### src/rtl/alu_pkg.sv
// Shared definitions for the shared-ALU arbiter: ALU opcodes, arbiter states, datapath width.
package alu_pkg;

  localparam int DATA_W = 32;

  typedef enum logic [2:0] {
    ALU_ADD = 3'd0,
    ALU_SUB = 3'd1,
    ALU_AND = 3'd2,
    ALU_OR  = 3'd3,
    ALU_XOR = 3'd4,
    ALU_SLT = 3'd5
  } alu_op_e;

  typedef enum logic [1:0] {
    IDLE,
    EXEC,
    RESP
  } arb_state_e;

endpackage

### src/rtl/alu.sv
// Combinational 32-bit ALU; add/sub wrap, slt is unsigned, unused opcodes give zero.
module alu
  import alu_pkg::*;
(
  input  logic [DATA_W-1:0] A,
  input  logic [DATA_W-1:0] B,
  input  logic [2:0]        ALUControl,
  output logic [DATA_W-1:0] Result
);

  always_comb begin
    Result = '0;
    case (ALUControl)
      ALU_ADD: Result = A + B;
      ALU_SUB: Result = A - B;
      ALU_AND: Result = A & B;
      ALU_OR:  Result = A | B;
      ALU_XOR: Result = A ^ B;
      ALU_SLT: Result = {{(DATA_W-1){1'b0}}, (A < B)};
      default: Result = '0;
    endcase
  end

endmodule

### src/rtl/alu_share_arb.sv
// Round-robin arbiter that time-shares one ALU among NREQ requesters,
// one operation in flight, result returned over a valid/ready handshake.
//
// state | meaning
// IDLE  | arbitrate; accept winner's operands on the edge
// EXEC  | ALU runs on operand registers; result registered at end of cycle
// RESP  | rsp_valid[gnt] high until rsp_ready[gnt]
module alu_share_arb
  import alu_pkg::*;
#(
  parameter int NREQ  = 2,
  parameter int CNT_W = 16
) (
  input  logic                        clk,
  input  logic                        rst_n,
  input  logic [NREQ-1:0]             req_valid,
  output logic [NREQ-1:0]             req_ready,
  input  logic [NREQ-1:0][DATA_W-1:0] req_a,
  input  logic [NREQ-1:0][DATA_W-1:0] req_b,
  input  logic [NREQ-1:0][2:0]        req_op,
  output logic [NREQ-1:0]             rsp_valid,
  input  logic [NREQ-1:0]             rsp_ready,
  output logic [DATA_W-1:0]           rsp_result,
  output logic                        busy,
  output logic [CNT_W-1:0]            ops_done
);

  localparam int PW = $clog2(NREQ);

  arb_state_e        state, state_nxt;
  logic [PW-1:0]     ptr, gnt, pick, ptr_nxt;
  logic              any_valid;
  logic [DATA_W-1:0] op_a, op_b, alu_y;
  logic [2:0]        op_c;

  // First asserted valid at or after p, wrapping modulo NREQ.
  function automatic logic [PW-1:0] rr_pick(input logic [NREQ-1:0] v, input logic [PW-1:0] p);
    logic [PW-1:0] idx;
    logic          found;
    rr_pick = p;
    found   = 1'b0;
    for (int k = 0; k < NREQ; k++) begin
      idx = PW'((int'(p) + k) % NREQ);
      if (!found && v[idx]) begin
        rr_pick = idx;
        found   = 1'b1;
      end
    end
  endfunction

  assign any_valid = |req_valid;
  assign pick      = rr_pick(req_valid, ptr);
  assign ptr_nxt   = PW'((int'(pick) + 1) % NREQ);

  alu u_alu (
    .A          (op_a),
    .B          (op_b),
    .ALUControl (op_c),
    .Result     (alu_y)
  );

  always_ff @(posedge clk or negedge rst_n) begin
    if (!rst_n) state <= IDLE;
    else        state <= state_nxt;
  end

  always_comb begin
    state_nxt = state;
    req_ready = '0;
    rsp_valid = '0;
    busy      = 1'b0;
    case (state)
      IDLE: begin
        if (any_valid) begin
          state_nxt       = EXEC;
          req_ready[pick] = rst_n;
        end
      end
      EXEC: begin
        busy      = 1'b1;
        state_nxt = RESP;
      end
      RESP: begin
        busy           = 1'b1;
        rsp_valid[gnt] = 1'b1;
        if (rsp_ready[gnt]) state_nxt = IDLE;
      end
      default: state_nxt = IDLE;
    endcase
  end

  always_ff @(posedge clk or negedge rst_n) begin
    if (!rst_n) begin
      ptr        <= '0;
      gnt        <= '0;
      op_a       <= '0;
      op_b       <= '0;
      op_c       <= '0;
      rsp_result <= '0;
      ops_done   <= '0;
    end else begin
      case (state)
        IDLE: begin
          if (any_valid) begin
            op_a <= req_a[pick];
            op_b <= req_b[pick];
            op_c <= req_op[pick];
            gnt  <= pick;
            ptr  <= ptr_nxt;
          end
        end
        EXEC: rsp_result <= alu_y;
        RESP: if (rsp_ready[gnt]) ops_done <= ops_done + CNT_W'(1);
        default: ;
      endcase
    end
  end

endmodule
### config.mk
export PLATFORM = asap7
export DESIGN_NAME = alu_share_arb
export DESIGN_NICKNAME = d
export VERILOG_FILES = /design/src/rtl/alu_pkg.sv /design/src/rtl/alu.sv /design/src/rtl/alu_share_arb.sv
export SDC_FILE = /design/constraint.sdc
export NUM_CORES = 1
export LEC_CHECK = 0
export BUFFER_PORTS_ARGS = -buffer_cell BUFx2_ASAP7_75t_R
export CORE_AREA = 3 3 19.7 19.9
export CORNER = WC
export CTS_CLUSTER_DIAMETER = 15
export CTS_CLUSTER_SIZE = 30
export DETAILED_ROUTE_END_ITERATION = 10
export DIE_AREA = 0 0 22.7 22.9
export PLACE_DENSITY = 0.83
export RECOVER_POWER = 25
export SKIP_LAST_GASP = 1
export SLEW_MARGIN = 20
export SYNTH_ARGS = -nofsm -noshare
export SYNTH_HDL_FRONTEND = slang
export SYNTH_SLANG_ARGS = --single-unit
### constraint.sdc
# times in ps, capacitances in fF
create_clock -name clk -period 760 [get_ports clk]
set_clock_uncertainty 5 [all_clocks]
set_input_delay 114 -clock clk [delete_from_list [all_inputs] [get_ports clk]]
set_output_delay 114 -clock clk [all_outputs]
set_load 5 [all_outputs]
==> flow_metrics.env, run 1 <==
export IMPL_fillers=1520
export IMPL_avgSynthCellArea_um2=0.130
export IMPL_die_h_um=22.9
export IMPL_synth_top_flop_cell="DFFASRHQNx1"
export IMPL_drive_gt1_frac=0.433
export IMPL_ios=193
export IMPL_path_cells="INVx1 -> FAx1 -> MAJx2 -> MAJx2 -> OR5x1 -> OA211x2 -> OAI21x1 -> AO21x1 -> XNOR2x2 -> OA211x2 -> AOI22x1"
export IMPL_r2r_slack_ps=27
export IMPL_ys_seq_elements=119
export IMPL_fin_tns_setup_ps=0
export IMPL_critPathLaunchType="flip-flop"
export IMPL_antenna_left=0
export IMPL_wl_per_cell_um=2.83
export IMPL_core_region_area_um2=274
export IMPL_fmax_mhz=1360
export IMPL_slew_headroom=-0.389
export IMPL_rr_startpoint="op_b[1]"
export IMPL_postCtsSetupBuffers=0
export IMPL_setup_viol=0
export IMPL_rows=61
export IMPL_cp_slowest_stage_delay_ps=94
export IMPL_port_buffers=192
export IMPL_path_clk_slew_ps=23
export IMPL_layout_commonest_cell="BUFx2"
export IMPL_seq_area_frac_synth=0.280
export IMPL_critPathKind="reg2reg"
export IMPL_routabilityCongestion=0.676
export IMPL_grt_max_degree=67
export IMPL_antennaDiodeCount=0
export IMPL_required_ps=844
export IMPL_status="complete, but fails checks"
export IMPL_cts_max_level=4
export IMPL_cts_buffer_depth=2
export IMPL_dp_cells=1595
export IMPL_wl_mm=4.61
export IMPL_grt_pass1_wl_mm=6.74
export IMPL_worstReg2RegEnd="rsp_result[26]"
export IMPL_clk_latency_ps=128
export IMPL_synth_cell_area_um2=161
export IMPL_hold_end="op_a[24]"
export IMPL_cts_sinks=119
export IMPL_crit_arrival_ps=817
export IMPL_whs_path_depth=2
export IMPL_grt_pass1_vias=11800
export IMPL_layout_cells_non_filler=1629
export IMPL_die_x_um=22.7
export IMPL_dr_total_vias=13400
export IMPL_synth_cell_types=49
export IMPL_die_area_um2=520
export IMPL_hp_start="req_a[56]"
export IMPL_clockRootBuffer="BUFx4"
export IMPL_postSynthCellCount=1238
export IMPL_via_per_inst=8.23
export IMPL_first_pass_iters=4
export IMPL_final_cell_mix="212 x BUFx2, 123 x INVx1, 119 x DFFASRHQNx1, 119 x TIEHIx1"
export IMPL_hold_worst_slack_ps=16.2
export IMPL_cts_buffers=17
export IMPL_grt_overflow_total=0
export IMPL_cts_resized=0
export IMPL_crit_path_end_kind="flip-flop"
export IMPL_crit_fanout=6
export IMPL_fin_nets=1636
export IMPL_worstMarginPinSlew_ps=444
export IMPL_cts_hold_buffers=0
export IMPL_synthArstFlopShare=1.00
export IMPL_maxCapViolCount=0
export IMPL_maxSlewViolCount=124
export IMPL_area_growth_pct=13.6
export IMPL_start_util=0.588
export IMPL_period_minus_slack_ps=733
export IMPL_period_share=0.965
export IMPL_cts_tree="built"
export IMPL_violations="max-slew violations"
export IMPL_crit_slowest_cell="DFFASRHQNx1"
export IMPL_dp_hpwl_mm=3.71
export IMPL_rsz0062_at_grt="no"
export IMPL_drc_errors=0
export IMPL_hold_path_class="in2reg"
export IMPL_drt_iter0_markers=459
export IMPL_yosysWarnings=1
export IMPL_finalHoldViolations=0
export IMPL_reg2reg_depth=11
export IMPL_grt_usage=0.102
kinds of logic after synthesis:
logic type | after synthesis | synth area share
AO/OA/AOI/OAI | 375 | 0.292
XOR/XNOR | 75 | 0.0754
adder cells (fa/ha/maj) | 63 | 0.0522
buffers and inverters | 223 | 0.0841
flip-flops | 119 | 0.280
other | 1 | 0.000271
AND/OR/NAND/NOR | 382 | 0.216
per-stage QoR:
stage,area [um^2],setup WS [ps],util
after CTS,183,36.7,0.668
after global routing,183,13.4,0.668
after global placement,178,55.3,0.649
after detailed placement,178,41.2,0.649
after floorplan,166,40.3,-
final,183,27.0,0.668
routing by layer:
metal	global-route usage	wire, um	part of all wire
M7	0	0	0
M6	0	1	0.00022
M5	0.0382	261	0.057
M4	0.0521	821	0.18
M3	0.188	2040	0.44
M2	0.226	1480	0.32
layout make-up:
class | instances | area [um^2] | area share
inverters | 123 | 5.38 | 0.0294
flip-flops and latches | 119 | 45.1 | 0.246
multi-input cells | 895 | 102 | 0.560
clock buffers | 22 | 4.20 | 0.0229
clock inverters | 10 | 0.816 | 0.00446
repair buffers | 219 | 16.3 | 0.0890
well taps | 122 | 3.56 | 0.0194
tie cells | 119 | 5.21 | 0.0284
worst max-delay path, delay by kind of cell, from the launching register on:
kind                     cells  cell delay [ps]
flip-flops                   1               94
AND/OR/NAND/NOR              1               74
buffers and inverters        1               53
XOR/XNOR                     1               53
adder cells (fa/ha/maj)      3              172
AO/OA/AOI/OAI                5              239
Yosys cell counts (3+ instances only):
master	n	area, um^2
INVx1	123	5.38
OA222x2	10	1.75
AOI22x1	8	1.17
XNOR2x2	47	7.54
OR3x1	21	1.84
AO21x1	60	5.25
AND2x2	90	7.87
DFFASRHQNx1	119	45.1
OR2x2	55	4.81
OA22x2	11	1.60
MAJx2	61	8.00
OR5x1	4	0.467
OAI22x1	5	0.729
OAI21x1	24	2.80
XNOR2x1	9	1.57
NOR3x1	4	0.642
AOI211x1	8	1.40
AND3x1	23	2.01
AND4x1	13	1.33
AO221x1	90	13.1
NAND3x1	4	0.642
BUFx2	81	5.90
AO22x1	16	2.10
OA21x2	47	4.80
NAND2x1	53	4.64
XOR2x2	19	3.05
OA211x2	43	5.02
AOI221x1	3	0.612
BUFx5	3	0.350
OR2x4	3	0.350
AND5x1	3	0.350
BUFx6f	5	0.729
AOI21x1	24	2.80
AO32x1	15	1.75
NOR2x1	89	7.79
BUFx3	7	0.612
OA31x2	4	0.875
OR4x1	16	1.63
sequential cells by signal, summed over array words and instances (netlist names):
register	flops
op_a	32
state	2
ptr	1
rsp_result	32
op_b	32
op_c	3
ops_done	16
gnt	1
worst max-delay path by stage:
| stage | from | end | depth (start not counted) | slack, ps |
|---|---|---|---|---|
| floorplan | op_b[1] | rsp_result[14] | 11 | 40 |
| global placement | op_b[1] | rsp_result[26] | 11 | 55 |
| detailed placement | op_b[1] | rsp_result[26] | 11 | 41 |
| CTS | op_b[1] | rsp_result[26] | 11 | 37 |
| global route | op_b[1] | rsp_result[26] | 11 | 13 |
| finish | op_b[1] | rsp_result[26] | 11 | 27 |
Power of run 1 is not shown: default switching activity piles up to over one toggle a cycle in this logic, so the estimate is an artifact.
==> inputs of run 2 (changes only) <==
CELL_PAD_IN_SITES_DETAIL_PLACEMENT = 1   (was not set)
CELL_PAD_IN_SITES_GLOBAL_PLACEMENT = 1   (was not set)
CORE_AREA = 3 3 21.9 22.1   (was 3 3 19.7 19.9)
DIE_AREA = 0 0 24.9 25.1   (was 0 0 22.7 22.9)
PLACE_DENSITY = 0.82   (was 0.83)
RECOVER_POWER = not set   (was 25)
==> run 2 against run 1 <==
Net effect: the flow now finishes without violations; final area is 0.60% higher; sequential share of layout area down 0.15 points; worst setup slack improved by 0.40 ps; via count up 1.5%; final cell count increased by 1.4%; worst hold slack got worse by 4.3 ps; sequential cell count unchanged; core utilization is 14 points lower; non-clock buffer count increased by 7; first-iteration DRC count shrank 8.5%; critical path depth did not move; clock-buffer cell count down 3; critical endpoint unchanged.
==> flow_metrics.env, run 2 (synthesis gave the netlist of run 1 again) <==
export IMPL_crit_slowest_cell="DFFASRHQNx1"
export IMPL_die_area_um2=625
export IMPL_fin_tns_setup_ps=0
export IMPL_critPathKind="reg2reg"
export IMPL_rsz0062_at_grt="no"
export IMPL_crit_fanout=6
export IMPL_area_growth_pct=14.2
export IMPL_dr_wl_m4_um=639
export IMPL_clockRootBuffer="BUFx4"
export IMPL_grt_pass1_vias=12300
export IMPL_clk_latency_ps=130
export IMPL_drc_errors=0
export IMPL_dp_hpwl_mm=3.97
export IMPL_wl_m2_mm=1.77
export IMPL_grt_usage=0.0930
export IMPL_cts_max_level=4
export IMPL_rows=69
export IMPL_path_clk_slew_ps=24
export IMPL_crit_path_end_kind="flip-flop"
export IMPL_wl_per_cell_um=3.03
export IMPL_drive_gt1_frac=0.435
export IMPL_cp_slowest_stage_delay_ps=94
export IMPL_ios=193
export IMPL_antenna_left=0
export IMPL_core_region_area_um2=351
export IMPL_critPathLaunchType="flip-flop"
export IMPL_cts_buffer_depth=2
export IMPL_die_h_um=25.1
export IMPL_period_share=0.964
export IMPL_cts_sinks=119
export IMPL_maxSlewViolCount=0
export IMPL_worstMarginPinSlew_ps=238
export IMPL_crit_arrival_ps=819
export IMPL_cts_resized=0
export IMPL_cts_tree="built"
export IMPL_port_buffers=192
export IMPL_grt_max_degree=62
export IMPL_antennaDiodeCount=0
export IMPL_dr_total_vias=13600
export IMPL_cts_buffers=17
export IMPL_via_per_inst=8.25
export IMPL_grt_overflow_total=0
export IMPL_wl_mm=5.00
export IMPL_maxCapViolCount=0
export IMPL_routabilityCongestion=0.595
export IMPL_fin_nets=1643
export IMPL_finalHoldViolations=0
export IMPL_drt_iter0_markers=420
export IMPL_period_minus_slack_ps=733
export IMPL_required_ps=846
export IMPL_fmax_mhz=1360
export IMPL_setup_viol=0
export IMPL_m3WireLength_mm=2.35
export IMPL_fillers=2517
export IMPL_top_regs="op_a: 32 flops, op_b: 32 flops, rsp_result: 32 flops"
export IMPL_status="finished clean"
export IMPL_layout_commonest_cell="BUFx2"
export IMPL_hold_path_class="in2async"
export IMPL_grt_pass1_wl_mm=7.29
export IMPL_slew_headroom=0.257
export IMPL_path_cells="INVx1 -> FAx1 -> MAJx2 -> MAJx2 -> OR5x1 -> OA211x2 -> OAI21x1 -> AO21x1 -> XNOR2x2 -> OA211x2 -> AOI22x1"
export IMPL_first_pass_iters=4
export IMPL_final_cell_mix="217 x BUFx2, 123 x INVx1, 119 x DFFASRHQNx1, 119 x TIEHIx1"
export IMPL_die_x_um=24.9
export IMPL_start_util=0.459
[run 2: final timing paths]
check | start | cells past startpoint | to | slack (ps)
max in group asynchronous | rst_n | 3 | op_b[0] | 547
min reg2reg | rsp_result[5] | 1 | rsp_result[5] | 79
min in group clk | req_a[57] | 2 | op_a[25] | 14
min | rst_n | 2 | ops_done[7] | 12
max | op_b[1] | 11 | rsp_result[26] | 27
max reg2reg | op_b[1] | 11 | rsp_result[26] | 27
[run 2: metal layers]
metal / vias to the layer above / part of all wire / track usage
M7: - / 0 / 0
M6: 0 / 0 / 0
M5: 6 / 0.047 / 0.0306
M4: 171 / 0.13 / 0.0367
M3: 959 / 0.47 / 0.182
M2: 7666 / 0.35 / 0.204
M1: 4812 / - / -
[run 2: cell type report]
| type | count | area [um^2] | share of cell area |
|---|---|---|---|
| multi-input cells | 895 | 102 | 0.557 |
| flip-flops and latches | 119 | 45.1 | 0.245 |
| repair buffers | 226 | 16.8 | 0.0913 |
| inverters | 123 | 5.38 | 0.0292 |
| tie cells | 119 | 5.21 | 0.0283 |
| well taps | 138 | 4.02 | 0.0219 |
| clock buffers | 19 | 3.78 | 0.0205 |
| clock inverters | 12 | 1.34 | 0.00729 |
[run 2: what timing repair did]
action                    in CTS  in global routing
hold endpoints to repair      13                  0
hold buffers                   1                  0
setup buffers                  0                  0
[run 2: critical path: cells and delay by family, from the launching register on]
kind / cells / cell delay [ps]
AO/OA/AOI/OAI: 5 / 246
flip-flops: 1 / 94
AND/OR/NAND/NOR: 1 / 74
buffers and inverters: 1 / 50
XOR/XNOR: 1 / 53
adder cells (fa/ha/maj): 3 / 168
[run 2: stage by stage]
step,hold slack (ps),worst slack [ps],util,std cells,instance area (um^2)
detailed placement,79.6,40.3,0.509,1617,179
finish,11.9,27.4,0.524,1651,184
global route,3.79,17.7,0.524,1651,184
CTS,7.95,33.9,0.524,1649,184
global placement,78.7,46.8,0.509,1617,179
floorplan,75.2,40.3,-,1356,166
Power of run 2 is left out for the same reason.
